`config.mk`:
```
export PLATFORM = ihp-sg13g2
export DESIGN_NAME = clock_gate_ctrl
export DESIGN_NICKNAME = d
export VERILOG_FILES = /design/src/rtl/clk_ctrl_pkg.sv /design/src/rtl/ctrl_down_counter.sv /design/src/rtl/clock_gate_ctrl.sv
export SDC_FILE = /design/constraint.sdc
export NUM_CORES = 1
export LEC_CHECK = 0
export ABC_AREA = 1
export BUFFER_PORTS_ARGS = -buffer_cell sg13g2_buf_4
export CAP_MARGIN = 20
export CORE_UTILIZATION = 51
export CTS_CLUSTER_DIAMETER = 150
export DETAILED_ROUTE_END_ITERATION = 8
export PLACE_DENSITY = 0.78
export SYNTH_ARGS = -nofsm -noshare
export SYNTH_HDL_FRONTEND = slang
export SYNTH_SLANG_ARGS = --single-unit
```
`constraint.sdc`:
```
create_clock -name aclk -period 1.5 [get_ports aclk]
set_clock_uncertainty 0.05 [all_clocks]
set_input_delay 0.15 -clock aclk [delete_from_list [all_inputs] [get_ports aclk]]
set_output_delay 0.15 -clock aclk [all_outputs]
set_load 0.005 [all_outputs]
```
`src/rtl/clk_ctrl_pkg.sv`:
```
// Shared types and constants for the clock-gate initiator.
package clk_ctrl_pkg;

    typedef enum logic [2:0] {
        StRun,
        StDrain,
        StGate,
        StSleep,
        StWake,
        StResume
    } ctrl_state_e;

    localparam int unsigned WC_INT = 0;
    localparam int unsigned WC_DBG = 1;
    localparam int unsigned CNT_W  = 16;

endpackage

```
`src/rtl/ctrl_down_counter.sv`:
```
// Loadable down-counter with a zero flag; it holds at zero rather than wrapping.
module ctrl_down_counter
    import clk_ctrl_pkg::*;
#(
    parameter int unsigned W = CNT_W
) (
    input  logic         aclk,
    input  logic         resetn,
    input  logic         load_i,
    input  logic [W-1:0] load_val_i,
    input  logic         dec_i,
    output logic         zero_o
);

    logic [W-1:0] cnt_q;

    always_ff @(posedge aclk) begin
        if (!resetn) begin
            cnt_q <= '0;
        end else if (load_i) begin
            cnt_q <= load_val_i;
        end else if (dec_i && (cnt_q != '0)) begin
            cnt_q <= cnt_q - 1'b1;
        end
    end

    assign zero_o = (cnt_q == '0);

endmodule

```
`src/rtl/clock_gate_ctrl.sv`:
```
// Initiator side of the core clock-gate handshake: drains the core on IDLE, pauses the
// gated clock via clear_clock_gate, waits for a wake source and resumes via set_clock_gate.
module clock_gate_ctrl
    import clk_ctrl_pkg::*;
#(
    parameter int unsigned INT_W      = 8,
    parameter int unsigned DRAIN_MAX  = 255,
    parameter int unsigned MIN_SLEEP  = 2,
    parameter int unsigned WAKE_DELAY = 3
) (
    input  logic             aclk,
    input  logic             resetn,
    input  logic             idle_req_i,
    input  logic             pipe_empty_i,
    input  logic             bus_idle_i,
    input  logic [INT_W-1:0] int_pending_i,
    input  logic [INT_W-1:0] int_enable_i,
    input  logic             debug_req_i,
    output logic             clear_clock_gate_o,
    output logic             set_clock_gate_o,
    output logic             sleeping_o,
    output logic             wake_valid_o,
    output logic [1:0]       wake_cause_o,
    output logic             idle_abort_o,
    output logic [31:0]      sleep_cycles_o
);

    ctrl_state_e state_q;
    logic        clear_q, set_q, sleeping_q, wake_valid_q, idle_abort_q;
    logic [1:0]  wake_cause_q, cause_q, pend_q;
    logic [31:0] sleep_cycles_q;

    logic             wk, drain_ready, cnt_zero, cnt_load, cnt_dec;
    logic [1:0]       cause, sleep_cause;
    logic [CNT_W-1:0] cnt_val;

    always_comb begin
        cause         = '0;
        cause[WC_INT] = |(int_pending_i & int_enable_i);
        cause[WC_DBG] = debug_req_i;
        wk            = |cause;
        drain_ready   = pipe_empty_i & bus_idle_i;
        // Early wake sources seen during the minimum sleep stay pending until it expires.
        sleep_cause   = cause | pend_q;
    end

    // One counter serves drain timeout, minimum sleep and wake delay; only one is live per state.
    always_comb begin
        cnt_load = 1'b0;
        cnt_dec  = 1'b0;
        cnt_val  = '0;
        unique case (state_q)
            StRun: begin
                cnt_load = idle_req_i;
                cnt_val  = CNT_W'(DRAIN_MAX);
            end
            StDrain:  cnt_dec = !wk && !drain_ready;
            StGate: begin
                cnt_load = 1'b1;
                cnt_val  = CNT_W'(MIN_SLEEP - 1);
            end
            StSleep:  cnt_dec = 1'b1;
            StWake: begin
                cnt_load = 1'b1;
                cnt_val  = CNT_W'(WAKE_DELAY - 1);
            end
            StResume: cnt_dec = 1'b1;
            default: begin
                cnt_load = 1'b0;
                cnt_dec  = 1'b0;
            end
        endcase
    end

    ctrl_down_counter #(
        .W (CNT_W)
    ) u_cnt (
        .aclk       (aclk),
        .resetn     (resetn),
        .load_i     (cnt_load),
        .load_val_i (cnt_val),
        .dec_i      (cnt_dec),
        .zero_o     (cnt_zero)
    );

    always_ff @(posedge aclk) begin
        if (!resetn) begin
            state_q        <= StRun;
            clear_q        <= 1'b0;
            set_q          <= 1'b0;
            sleeping_q     <= 1'b0;
            wake_valid_q   <= 1'b0;
            wake_cause_q   <= '0;
            idle_abort_q   <= 1'b0;
            sleep_cycles_q <= '0;
            cause_q        <= '0;
            pend_q         <= '0;
        end else begin
            wake_valid_q <= 1'b0;
            idle_abort_q <= 1'b0;
            set_q        <= 1'b0;
            unique case (state_q)
                StRun: begin
                    if (idle_req_i) state_q <= StDrain;
                end
                StDrain: begin
                    if (wk) begin
                        state_q      <= StRun;
                        wake_valid_q <= 1'b1;
                        wake_cause_q <= cause;
                    end else if (drain_ready) begin
                        state_q <= StGate;
                    end else if (cnt_zero) begin
                        state_q      <= StRun;
                        idle_abort_q <= 1'b1;
                        wake_valid_q <= 1'b1;
                        wake_cause_q <= '0;
                    end
                end
                StGate: begin
                    clear_q    <= 1'b1;
                    sleeping_q <= 1'b1;
                    pend_q     <= '0;
                    state_q    <= StSleep;
                end
                StSleep: begin
                    if (sleep_cycles_q != '1) sleep_cycles_q <= sleep_cycles_q + 32'd1;
                    pend_q <= sleep_cause;
                    if (cnt_zero && (|sleep_cause)) begin
                        cause_q <= sleep_cause;
                        state_q <= StWake;
                    end
                end
                StWake: begin
                    set_q   <= 1'b1;
                    clear_q <= 1'b0;
                    state_q <= StResume;
                end
                StResume: begin
                    if (cnt_zero) begin
                        wake_valid_q <= 1'b1;
                        wake_cause_q <= cause_q;
                        sleeping_q   <= 1'b0;
                        state_q      <= StRun;
                    end
                end
                default: state_q <= StRun;
            endcase
        end
    end

    assign clear_clock_gate_o = clear_q;
    assign set_clock_gate_o   = set_q;
    assign sleeping_o         = sleeping_q;
    assign wake_valid_o       = wake_valid_q;
    assign wake_cause_o       = wake_cause_q;
    assign idle_abort_o       = idle_abort_q;
    assign sleep_cycles_o     = sleep_cycles_q;

endmodule

```
==> metrics.txt, run 1 <==
# TYPE chip_impl_metric gauge
chip_impl_info{name="yosys-top-cells-area",value="dfrbpq_1 52%, nor2_1 8.3%, nand2_1 8.1%"} 1
chip_impl_metric{name="hold_viol",unit=""} 0
chip_impl_metric{name="metal2_length",unit="mm"} 7.14
chip_impl_metric{name="maxCapViolCount",unit=""} 0
chip_impl_metric{name="power.density",unit="nW/µm²"} 451
chip_impl_info{name="cts.root.buffer_cell",value="buf_4"} 1
chip_impl_info{name="unrepaired_setup_endpoints_after_global_routing",value="true"} 1
chip_impl_metric{name="postSynthRegisterBits",unit=""} 62
chip_impl_metric{name="fanout_violations",unit=""} 1
chip_impl_metric{name="worstPathRequired",unit="ns"} 1.66
chip_impl_metric{name="synthesis.area",unit="µm²"} 5840
chip_impl_metric{name="ys_types",unit=""} 28
chip_impl_metric{name="dpl.cell_count",unit=""} 571
chip_impl_metric{name="routabilityCongestion",unit=""} 0.468
chip_impl_metric{name="tritoncts_num_sinks",unit=""} 62
chip_impl_metric{name="synth.yosys.seq_area_share",unit="%"} 52.0
chip_impl_info{name="endpoint_kind",value="flip-flop"} 1
chip_impl_metric{name="post_synthesis_cell_count",unit=""} 405
chip_impl_metric{name="layout_min_cycle_time",unit="ns"} 1.59
chip_impl_metric{name="layout-area-overhead-vs-synth",unit="%"} 45.8
chip_impl_info{name="synth_flop_cell",value="dfrbpq_1"} 1
chip_impl_metric{name="synth_top_area_share",unit="%"} 52.0
chip_impl_metric{name="final-max-slew-violation-count",unit=""} 0
chip_impl_metric{name="htree_levels",unit=""} 4
chip_impl_info{name="violations",value="max-fanout violations, negative setup slack"} 1
chip_impl_info{name="cts_tree",value="built"} 1
chip_impl_metric{name="die-width",unit="µm"} 142
chip_impl_metric{name="path_max_fanout",unit=""} 3
chip_impl_metric{name="max-slew-margin-rel",unit="%"} 92.3
chip_impl_info{name="crit_path_start_kind",value="flip-flop"} 1
chip_impl_metric{name="route.antenna.remaining_nets",unit=""} 0
chip_impl_metric{name="tns",unit="ns"} -0.540
chip_impl_metric{name="port_buffers",unit=""} 60
chip_impl_metric{name="area_of_the_die",unit="µm²"} 20200
chip_impl_metric{name="power.leakage",unit="nW"} 209
chip_impl_metric{name="global_route.usage.total",unit="%"} 8.07
chip_impl_metric{name="cts.path.max_buffers",unit=""} 2
chip_impl_metric{name="area_of_the_core",unit="µm²"} 10900
chip_impl_metric{name="achievable-frequency",unit="GHz"} 0.628
chip_impl_metric{name="worst_ir_drop_vdd",unit="µV"} 4380
chip_impl_metric{name="placement.cell_area",unit="µm²"} 7520
chip_impl_info{name="timing.setup.critical_path_class",value="flip-flop to flip-flop"} 1
chip_impl_metric{name="total_power",unit="mW"} 3.84
chip_impl_metric{name="dr_total_vias",unit=""} 3302
chip_impl_metric{name="io_pins",unit=""} 61
chip_impl_metric{name="chipHeight",unit="µm"} 142
chip_impl_metric{name="tapcell.inserted",unit=""} 0
chip_impl_metric{name="via_per_inst",unit=""} 5.33
chip_impl_metric{name="insertion_delay",unit="ns"} 0.33
chip_impl_metric{name="grt_max_degree",unit=""} 17
chip_impl_info{name="hold_class",value="input port to flip-flop"} 1
chip_impl_metric{name="global_route.overflow_total",unit=""} 0
chip_impl_metric{name="layout.cell_area.non_filler",unit="µm²"} 8510
chip_impl_metric{name="hold-worst-slack",unit="ns"} 0.0636
chip_impl_metric{name="std_cell_rows",unit=""} 27
chip_impl_metric{name="post_drt_wl_per_cell",unit="µm"} 19.8
chip_impl_metric{name="dr.first_iter.drc_count",unit=""} 251
chip_impl_metric{name="synth.avg_cell_area",unit="µm²"} 14.4
chip_impl_metric{name="final_net_count",unit=""} 642
chip_impl_metric{name="grt_pass1_wl",unit="mm"} 18.3
chip_impl_metric{name="dp.final_hpwl",unit="mm"} 8.90
chip_impl_info{name="synth_most_common_cell",value="nor2_1"} 1
chip_impl_metric{name="wl_metal3",unit="mm"} 4.46
chip_impl_metric{name="ys_warn_count",unit=""} 1
chip_impl_metric{name="fin_cells",unit=""} 620
chip_impl_metric{name="amount_of_wire_on_metal4_after_detailed_routing",unit="µm"} 658
chip_impl_metric{name="final_layout_size_suffix_gt1_share",unit="%"} 27.7
chip_impl_metric{name="routed_wl",unit="mm"} 12.3
chip_impl_metric{name="final_antenna_diode_count",unit=""} 0
chip_impl_metric{name="critical_path_arrival",unit="ns"} 1.75
chip_impl_metric{name="drt_pass1_iterations",unit=""} 5
chip_impl_metric{name="cts-buffers-inserted",unit=""} 17
chip_impl_metric{name="layout_worst_path_cycle_share",unit="%"} 106
chip_impl_metric{name="initial_cell_density_of_the_core",unit="%"} 53.7
chip_impl_metric{name="antenna_found_initial",unit=""} 0
chip_impl_info{name="synthTopCellsByCount",value="67 x nor2_1, 65 x nand2_1, 62 x dfrbpq_1, 47 x inv_1, 37 x nor3_1"} 1
chip_impl_metric{name="finalWorstSetupSlack",unit="ns"} -0.0921
chip_impl_metric{name="worst_pin_slew",unit="ns"} 0.193
chip_impl_info{name="synth.largest_area_cell",value="dfrbpq_1"} 1
chip_impl_info{name="status",value="complete, but fails checks"} 1
chip_impl_metric{name="drc",unit=""} 0
chip_impl_metric{name="number_of_global_route_vias_before_repair",unit=""} 3079
chip_impl_metric{name="setup_violations",unit=""} 18
chip_impl_metric{name="path_clk_slew",unit="ns"} 0.03
==> flip-flops by register name, summed over array words and instances, names as in the netlist <==
| name | flops |
|---|---|
| sleep_cycles_o | 32 |
| u_cnt.cnt_q | 16 |
| state_q | 3 |
| cause_q | 2 |
| pend_q | 2 |
| wake_cause_o | 2 |
| clear_clock_gate_o | 1 |
| idle_abort_o | 1 |
| set_clock_gate_o | 1 |
| sleeping_o | 1 |
| wake_valid_o | 1 |
==> routing by layer <==
metal | up-vias | part of all wire (%) | global-route usage, %
Metal5 | - | 0 | 0
Metal4 | 0 | 5.4 | 0.185
Metal3 | 134 | 36 | 11.1
Metal2 | 1431 | 58 | 22.3
Metal1 | 1737 | - | -
==> metrics by stage <==
stage | setup slack, ns | utilization [%]
floorplan | 0.0314 | -
detailed placement | -0.0233 | 69.2
CTS | 0.00492 | 73.8
global route | -0.220 | 78.3
finish | -0.0921 | 78.3
global placement | 0.0280 | 69.2
==> critical path: stages, from the launching register on <==
cell      delay, ns
dfrbpq_1       0.19
inv_1          0.05
nand4_1        0.11
buf_2          0.11
nor2_2         0.06
nand3b_1       0.18
nor2_2         0.10
nand2b_2       0.10
buf_1          0.09
buf_2          0.08
a21oi_2        0.08
nand2b_2       0.12
nand2_2        0.07
inv_2          0.04
a21oi_2        0.04
==> layout by cell type (no fill, tap or decap), types with 4 or more instances in the layout <==
cell / count
dfrbpq_1: 54
nand2_1: 47
a21oi_2: 15
a21oi_1: 20
o21ai_1: 12
nor2_2: 15
buf_1: 65
buf_2: 10
and2_1: 4
nor3_1: 27
xnor2_1: 6
nand3_1: 14
buf_8: 20
nand2_2: 20
nor2_1: 61
nand4_1: 9
nor3_2: 11
dfrbpq_2: 8
buf_4: 61
nor2b_1: 6
tiehi: 62
inv_1: 47
==> kinds of logic (layout without fill, tap and decap cells) <==
logic type             Yosys count  after routing  synth area share (%)
XOR/XNOR                         7              7                  1.74
buffers and inverters           55            209                  5.44
AND/OR/NAND/NOR                229            229                  32.5
other                            1             62                 0.124
flip-flops                      62             62                  52.0
AO/OA/AOI/OAI                   51             51                  8.14
==> worst paths after layout <==
path,from,slack (ns),depth (start not counted),end
setup / recovery,u_cnt.cnt_q[2],-0.09,14,state_q[0]
setup reg to reg,u_cnt.cnt_q[2],-0.09,14,state_q[0]
hold / removal,pipe_empty_i,0.06,4,idle_abort_o
hold reg to reg,u_cnt.cnt_q[15],0.24,1,u_cnt.cnt_q[15]
==> final cells by class <==
class                   instances  area [µm²]
clock buffers                  17         392
clock inverters                 2        10.9
fillers                       462        2360
inverters                      49         278
multi-input cells             287        2740
flip-flops and latches         62        3050
tie cells                      62         450
repair buffers                141        1590
==> where the power goes <==
group | switching, mW | internal, mW | total, mW
Sequential | 0.0118 | 2.27 | 2.28
Clock | 0.454 | 0.806 | 1.26
Combinational | 0.162 | 0.134 | 0.296
==> what timing repair did <==
item                                    4_1_cts  5_1_grt
cloned                                        0        0
setup buffers                                11       23
endpoints found under the setup margin        5       56
gates resized for setup                       2       76
hold buffers                                  1        0
hold endpoints to repair                      5        0
pin swaps                                     3       32
Note: power is estimated with default switching activity, not from simulation.
==> run 2, diff against run 1 <==
--- a/config.mk
+++ b/config.mk
@@ -6,11 +6,11 @@
 export NUM_CORES = 1
 export LEC_CHECK = 0
 export ABC_AREA = 1
-export BUFFER_PORTS_ARGS = -buffer_cell sg13g2_buf_4
 export CAP_MARGIN = 20
-export CORE_UTILIZATION = 51
+export CORE_UTILIZATION = 56
 export CTS_CLUSTER_DIAMETER = 150
 export DETAILED_ROUTE_END_ITERATION = 8
+export DONT_BUFFER_PORTS = 1
 export PLACE_DENSITY = 0.78
 export SYNTH_ARGS = -nofsm -noshare
 export SYNTH_HDL_FRONTEND = slang
==> metrics.txt, run 2 (same netlist as run 1, synthesis figures left out) <==
# TYPE chip_impl_metric gauge
chip_impl_info{name="cp_top_family",value="simple AND/OR/NAND/NOR gates"} 1
chip_impl_metric{name="critical_path_arrival",unit="ns"} 1.71
chip_impl_metric{name="cts.path.max_buffers",unit=""} 2
chip_impl_info{name="reg2reg_to",value="u_cnt.cnt_q[14]"} 1
chip_impl_metric{name="nFillCells",unit=""} 450
chip_impl_metric{name="placement.cell_area",unit="µm²"} 6640
chip_impl_metric{name="achievable-frequency",unit="GHz"} 0.644
chip_impl_metric{name="max-slew-margin-rel",unit="%"} 91.2
chip_impl_metric{name="final_antenna_diode_count",unit=""} 0
chip_impl_metric{name="regArea",unit="µm²"} 3050
chip_impl_metric{name="critical_path.n_buffers_inverters",unit=""} 1
chip_impl_metric{name="fin_util",unit="%"} 75.5
chip_impl_metric{name="hold_viol",unit=""} 0
chip_impl_metric{name="finalWorstSetupSlack",unit="ns"} -0.0535
chip_impl_metric{name="final_net_count",unit=""} 587
chip_impl_metric{name="drc",unit=""} 0
chip_impl_metric{name="amount_of_wire_on_metal4_after_detailed_routing",unit="µm"} 642
chip_impl_metric{name="fanout_violations",unit=""} 2
chip_impl_metric{name="number_of_global_route_vias_before_repair",unit=""} 2854
chip_impl_info{name="cpMostUsedCell",value="nor2_2"} 1
chip_impl_metric{name="port_buffers",unit=""} 0
chip_impl_metric{name="final-max-slew-violation-count",unit=""} 0
chip_impl_info{name="violations",value="max-fanout violations, negative setup slack"} 1
chip_impl_info{name="cts_tree",value="built"} 1
chip_impl_metric{name="largest_register_ffs",unit=""} 32
chip_impl_metric{name="setup_violations",unit=""} 7
chip_impl_metric{name="multi_input_comb_area",unit="µm²"} 2620
chip_impl_metric{name="tapcell.inserted",unit=""} 0
chip_impl_metric{name="power.density",unit="nW/µm²"} 501
chip_impl_metric{name="htree_levels",unit=""} 4
chip_impl_metric{name="grt_max_degree",unit=""} 17
chip_impl_metric{name="global_route.usage.total",unit="%"} 7.89
chip_impl_metric{name="path_clk_slew",unit="ns"} 0.03
chip_impl_metric{name="dp.final_hpwl",unit="mm"} 8.47
chip_impl_metric{name="std_cell_rows",unit=""} 26
chip_impl_info{name="hold_wc_startpoint",value="resetn"} 1
chip_impl_metric{name="path_max_fanout",unit=""} 3
chip_impl_metric{name="dr_total_vias",unit=""} 3027
chip_impl_metric{name="routabilityCongestion",unit=""} 0.482
chip_impl_metric{name="layout_min_cycle_time",unit="ns"} 1.55
chip_impl_metric{name="die-width",unit="µm"} 137
chip_impl_metric{name="post_drt_wl_per_cell",unit="µm"} 20.2
chip_impl_metric{name="antenna_found_initial",unit=""} 0
chip_impl_metric{name="insertion_delay",unit="ns"} 0.33
chip_impl_metric{name="metal2_length",unit="mm"} 6.62
chip_impl_metric{name="chipHeight",unit="µm"} 137
chip_impl_metric{name="final_layout_size_suffix_gt1_share",unit="%"} 14.9
chip_impl_metric{name="initial_cell_density_of_the_core",unit="%"} 58.4
chip_impl_metric{name="maxCapViolCount",unit=""} 0
chip_impl_info{name="cpMaxStageDelayCell",value="dfrbpq_2"} 1
chip_impl_metric{name="drt_pass1_iterations",unit=""} 4
chip_impl_metric{name="fin_cells",unit=""} 565
chip_impl_metric{name="layout_worst_path_cycle_share",unit="%"} 104
chip_impl_metric{name="tritoncts_num_sinks",unit=""} 62
chip_impl_info{name="endpoint_kind",value="flip-flop"} 1
chip_impl_metric{name="wl_metal3",unit="mm"} 4.17
chip_impl_metric{name="worst_ir_drop_vdd",unit="µV"} 4220
chip_impl_info{name="crit_chain",value="nor2_2, nand4_1, nor2_2, buf_2, nand2_2, nor2_2, nand3_1, nor2_2, nand2_2, nor2_2, nand3_1, xor2_1, nor2_1"} 1
chip_impl_metric{name="power.leakage",unit="nW"} 193
chip_impl_info{name="hold_class",value="input port to flip-flop"} 1
chip_impl_metric{name="grt_pass1_wl",unit="mm"} 17.1
chip_impl_info{name="mostFrequentLayoutCell",value="buf_1"} 1
chip_impl_info{name="status",value="complete, but fails checks"} 1
chip_impl_metric{name="layout-area-overhead-vs-synth",unit="%"} 29.2
chip_impl_info{name="reg_to_reg_start",value="u_cnt.cnt_q[1]"} 1
chip_impl_metric{name="worstHoldPathCells",unit=""} 3
chip_impl_metric{name="critPathMaxStageDelay",unit="ns"} 0.20
chip_impl_metric{name="rrSetupSlack",unit="ns"} -0.05
chip_impl_metric{name="io_pins",unit=""} 61
chip_impl_metric{name="area_of_the_die",unit="µm²"} 18800
chip_impl_metric{name="via_per_inst",unit=""} 5.36
chip_impl_metric{name="hold-worst-slack",unit="ns"} 0.0202
chip_impl_info{name="cts.root.buffer_cell",value="buf_4"} 1
chip_impl_metric{name="global_route.overflow_total",unit=""} 0
chip_impl_metric{name="routed_wl",unit="mm"} 11.4
chip_impl_info{name="whs_endpoint",value="u_cnt.cnt_q[15]"} 1
chip_impl_metric{name="layout.cell_area.non_filler",unit="µm²"} 7550
chip_impl_info{name="crit_path_start_kind",value="flip-flop"} 1
chip_impl_metric{name="reg2regPathDepth",unit=""} 13
chip_impl_info{name="timing.setup.critical_path_class",value="flip-flop to flip-flop"} 1
chip_impl_info{name="unrepaired_setup_endpoints_after_global_routing",value="true"} 1
chip_impl_info{name="highest_signal_layer",value="Metal5"} 1
chip_impl_metric{name="route.antenna.remaining_nets",unit=""} 0
chip_impl_metric{name="worst_pin_slew",unit="ns"} 0.221
chip_impl_metric{name="total_power",unit="mW"} 3.78
chip_impl_metric{name="dr.first_iter.drc_count",unit=""} 237
chip_impl_metric{name="cts-buffers-inserted",unit=""} 17
chip_impl_metric{name="worstPathRequired",unit="ns"} 1.65
chip_impl_metric{name="area_of_the_core",unit="µm²"} 10000
chip_impl_info{name="most_frequent_cells_in_the_layout",value="69 x buf_1, 62 x nor2_1, 62 x tiehi"} 1
chip_impl_metric{name="dpl.cell_count",unit=""} 515
==> run 2: report_power, final <==
part	switching, mW	internal [mW]
logic	0.139	0.0969
registers	0.0144	2.27
clock network	0.453	0.805
total	0.607	3.18
==> run 2: how the worst max path moves through the flow <==
stage | from | end | slack [ns] | depth (start not counted)
floorplan | u_cnt.cnt_q[0] | u_cnt.cnt_q[14] | 0.03 | 12
global placement | int_enable_i[6] | u_cnt.cnt_q[14] | 0.05 | 13
detailed placement | sleep_cycles_o[3] | sleep_cycles_o[21] | 0.007 | 10
CTS | sleep_cycles_o[3] | sleep_cycles_o[19] | 0.0004 | 10
global route | u_cnt.cnt_q[1] | u_cnt.cnt_q[1] | -0.18 | 13
finish | u_cnt.cnt_q[1] | u_cnt.cnt_q[14] | -0.05 | 13
==> run 2: repair_timing <==
action / 4_1_cts / 5_1_grt
hold endpoints to repair: 14 / 9
resized for setup: 1 / 56
setup buffers: 2 / 26
endpoints found under the setup margin: 3 / 45
pin swaps: 2 / 34
hold buffers: 4 / 1
==> run 2: metrics by stage <==
step	TNS [ns]	setup slack, ns
after detailed placement	0	0.00673
after global routing	-2.72	-0.181
final	-0.119	-0.0535
after global placement	0	0.0486
after CTS	0	0.000425
after floorplan	0	0.0314
==> run 2: area by class of cell <==
| cell class | count | area share (%) |
|---|---|---|
| clock buffers | 17 | 5.19 |
| clock inverters | 2 | 0.144 |
| inverters | 49 | 3.75 |
| multi-input cells | 287 | 34.7 |
| flip-flops and latches | 62 | 40.4 |
| tie cells | 62 | 5.96 |
| repair buffers | 86 | 9.81 |
==> run 2: worst register-to-register path, stage by stage, from the launching register on <==
cell      delay [ns]
dfrbpq_2        0.20
nor2_2          0.06
nand4_1         0.17
nor2_2          0.10
buf_2           0.09
nand2_2         0.06
nor2_2          0.07
nand3_1         0.12
nor2_2          0.10
nand2_2         0.07
nor2_2          0.08
nand3_1         0.09
xor2_1          0.11
nor2_1          0.06
==> run 2: per-layer routing <==
metal	track usage, %	vias up
Metal1	-	1629
Metal2	21.4	1300
Metal4	0.490	2
Metal3	11.0	96
Metal5	0	-
==> run 3, diff against run 2 <==
--- a/config.mk
+++ b/config.mk
@@ -6,11 +6,12 @@
 export NUM_CORES = 1
 export LEC_CHECK = 0
 export ABC_AREA = 1
-export CAP_MARGIN = 20
+export CAP_MARGIN = 5
 export CORE_UTILIZATION = 56
 export CTS_CLUSTER_DIAMETER = 150
 export DETAILED_ROUTE_END_ITERATION = 8
 export DONT_BUFFER_PORTS = 1
+export MAX_ROUTING_LAYER = Metal4
 export PLACE_DENSITY = 0.78
 export SYNTH_ARGS = -nofsm -noshare
 export SYNTH_HDL_FRONTEND = slang
==> metrics.txt, run 3 (same netlist as run 1, synthesis figures left out) <==
# TYPE chip_impl_metric gauge
chip_impl_info{name="status",value="complete, but fails checks"} 1
chip_impl_info{name="violations",value="max-fanout violations, negative setup slack"} 1
chip_impl_metric{name="tritoncts_num_sinks",unit=""} 62
chip_impl_info{name="cpMaxStageDelayCell",value="dfrbpq_2"} 1
chip_impl_metric{name="grt_pass1_wl",unit="mm"} 17.2
chip_impl_info{name="hold_wc_startpoint",value="resetn"} 1
chip_impl_metric{name="total_power",unit="mW"} 3.77
chip_impl_metric{name="std_cell_rows",unit=""} 26
chip_impl_info{name="crit_path_start_kind",value="flip-flop"} 1
chip_impl_metric{name="wl_metal3",unit="mm"} 4.13
chip_impl_metric{name="cts-buffers-inserted",unit=""} 17
chip_impl_info{name="most_frequent_cells_in_the_layout",value="67 x buf_1, 62 x nor2_1, 62 x tiehi"} 1
chip_impl_metric{name="via_per_inst",unit=""} 5.42
chip_impl_metric{name="layout_min_cycle_time",unit="ns"} 1.54
chip_impl_metric{name="dr.first_iter.drc_count",unit=""} 217
chip_impl_metric{name="worst_pin_slew",unit="ns"} 0.225
chip_impl_metric{name="critical_path_arrival",unit="ns"} 1.70
chip_impl_metric{name="placement.cell_area",unit="µm²"} 6640
chip_impl_info{name="reg2reg_to",value="u_cnt.cnt_q[14]"} 1
chip_impl_info{name="reg_to_reg_start",value="u_cnt.cnt_q[1]"} 1
chip_impl_metric{name="finalWorstSetupSlack",unit="ns"} -0.0406
chip_impl_metric{name="largest_register_ffs",unit=""} 32
chip_impl_metric{name="hold_viol",unit=""} 0
chip_impl_metric{name="tapcell.inserted",unit=""} 0
chip_impl_metric{name="insertion_delay",unit="ns"} 0.33
chip_impl_info{name="cts_tree",value="built"} 1
chip_impl_metric{name="max-slew-margin-rel",unit="%"} 91.0
chip_impl_metric{name="amount_of_wire_on_metal4_after_detailed_routing",unit="µm"} 451
chip_impl_metric{name="final_net_count",unit=""} 583
chip_impl_metric{name="path_clk_slew",unit="ns"} 0.03
chip_impl_info{name="cts.root.buffer_cell",value="buf_4"} 1
chip_impl_metric{name="drc",unit=""} 0
chip_impl_metric{name="final_layout_size_suffix_gt1_share",unit="%"} 13.2
chip_impl_metric{name="dp.final_hpwl",unit="mm"} 8.47
chip_impl_metric{name="reg2regPathDepth",unit=""} 13
chip_impl_metric{name="layout-area-overhead-vs-synth",unit="%"} 27.5
chip_impl_info{name="unrepaired_setup_endpoints_after_global_routing",value="true"} 1
chip_impl_metric{name="worst_ir_drop_vdd",unit="µV"} 4360
chip_impl_metric{name="io_pins",unit=""} 61
chip_impl_info{name="highest_signal_layer",value="Metal4"} 1
chip_impl_metric{name="rrSetupSlack",unit="ns"} -0.04
chip_impl_metric{name="critical_path.n_buffers_inverters",unit=""} 1
chip_impl_info{name="endpoint_kind",value="flip-flop"} 1
chip_impl_metric{name="area_of_the_core",unit="µm²"} 10000
chip_impl_metric{name="routed_wl",unit="mm"} 11.3
chip_impl_info{name="hold_class",value="input port to flip-flop"} 1
chip_impl_metric{name="worstHoldPathCells",unit=""} 3
chip_impl_metric{name="hold-worst-slack",unit="ns"} 0.0311
chip_impl_metric{name="worstPathRequired",unit="ns"} 1.66
chip_impl_info{name="mostFrequentLayoutCell",value="buf_1"} 1
chip_impl_info{name="crit_chain",value="nor2_2, nand4_1, nor2_2, buf_2, nand2_2, nor2_2, nand3_1, nor2_2, nand2_2, nor2_2, nand3_1, xor2_1, nor2_1"} 1
chip_impl_metric{name="power.leakage",unit="nW"} 196
chip_impl_metric{name="chipHeight",unit="µm"} 137
chip_impl_metric{name="global_route.overflow_total",unit=""} 0
chip_impl_metric{name="setup_violations",unit=""} 10
chip_impl_metric{name="power.density",unit="nW/µm²"} 507
chip_impl_metric{name="global_route.usage.total",unit="%"} 11.0
chip_impl_metric{name="fin_util",unit="%"} 74.4
chip_impl_info{name="cp_top_family",value="simple AND/OR/NAND/NOR gates"} 1
chip_impl_metric{name="dr_total_vias",unit=""} 3039
chip_impl_metric{name="number_of_global_route_vias_before_repair",unit=""} 2865
chip_impl_metric{name="final_antenna_diode_count",unit=""} 0
chip_impl_metric{name="final-max-slew-violation-count",unit=""} 0
chip_impl_metric{name="metal2_length",unit="mm"} 6.67
chip_impl_metric{name="routabilityCongestion",unit=""} 0.593
chip_impl_metric{name="port_buffers",unit=""} 0
chip_impl_metric{name="dpl.cell_count",unit=""} 515
chip_impl_metric{name="htree_levels",unit=""} 4
chip_impl_info{name="cpMostUsedCell",value="nor2_2"} 1
chip_impl_info{name="whs_endpoint",value="u_cnt.cnt_q[15]"} 1
chip_impl_metric{name="die-width",unit="µm"} 137
chip_impl_metric{name="drt_pass1_iterations",unit=""} 4
chip_impl_metric{name="antenna_found_initial",unit=""} 0
chip_impl_metric{name="post_drt_wl_per_cell",unit="µm"} 20.1
chip_impl_metric{name="fanout_violations",unit=""} 2
chip_impl_metric{name="critPathMaxStageDelay",unit="ns"} 0.19
chip_impl_metric{name="initial_cell_density_of_the_core",unit="%"} 58.4
chip_impl_info{name="timing.setup.critical_path_class",value="flip-flop to flip-flop"} 1
chip_impl_metric{name="achievable-frequency",unit="GHz"} 0.649
chip_impl_metric{name="route.antenna.remaining_nets",unit=""} 0
chip_impl_metric{name="maxCapViolCount",unit=""} 0
chip_impl_metric{name="area_of_the_die",unit="µm²"} 18800
chip_impl_metric{name="grt_max_degree",unit=""} 17
chip_impl_metric{name="path_max_fanout",unit=""} 3
chip_impl_metric{name="fin_cells",unit=""} 561
chip_impl_metric{name="cts.path.max_buffers",unit=""} 2
chip_impl_metric{name="layout.cell_area.non_filler",unit="µm²"} 7440
chip_impl_metric{name="layout_worst_path_cycle_share",unit="%"} 103
## run 3: worst max-delay path by stage
stage,start,end,slack [ns],depth (start not counted)
final,u_cnt.cnt_q[1],u_cnt.cnt_q[14],-0.04,13
after global placement,int_enable_i[6],u_cnt.cnt_q[14],0.05,13
after detailed placement,sleep_cycles_o[3],sleep_cycles_o[21],0.007,10
after CTS,sleep_cycles_o[3],sleep_cycles_o[19],0.0004,10
after global routing,u_cnt.cnt_q[1],u_cnt.cnt_q[1],-0.18,13
after floorplan,u_cnt.cnt_q[0],u_cnt.cnt_q[14],0.03,12
## run 3: layout make-up
| cell class | count | area (µm²) |
|---|---|---|
| inverters | 49 | 281 |
| flip-flops and latches | 62 | 3050 |
| clock inverters | 2 | 10.9 |
| repair buffers | 82 | 673 |
| multi-input cells | 287 | 2590 |
| clock buffers | 17 | 392 |
| fillers | 465 | 2560 |
| tie cells | 62 | 450 |
## run 3: power by group
part           switching, mW  internal [mW]
Clock                  0.454          0.805
Combinational          0.136         0.0895
Sequential            0.0148           2.27
## run 3: stage by stage
step	TNS (ns)	setup slack, ns
2_1_floorplan	0	0.0314
3_3_place_gp	0	0.0486
3_5_place_dp	0	0.00673
4_1_cts	0	0.000425
5_1_grt	-2.64	-0.179
6_report	-0.148	-0.0406
## run 3: metal layers
layer   track usage (%)  up-vias
Metal1                -     1621
Metal2             21.4     1330
Metal4            0.490        0
Metal5                -        -
Metal3             11.0       88
## run 3: timing repair
action,CTS,global route
gates resized for setup,1,43
endpoints found under the hold margin,14,9
hold buffers,4,1
endpoints found under the setup margin,3,44
setup buffers,2,22
pin swaps,2,28
## run 3: tightest hold or removal path, stage by stage
cell	delay (ns)
inv_1	0.06
nor2_1	0.07
and3_1	0.09
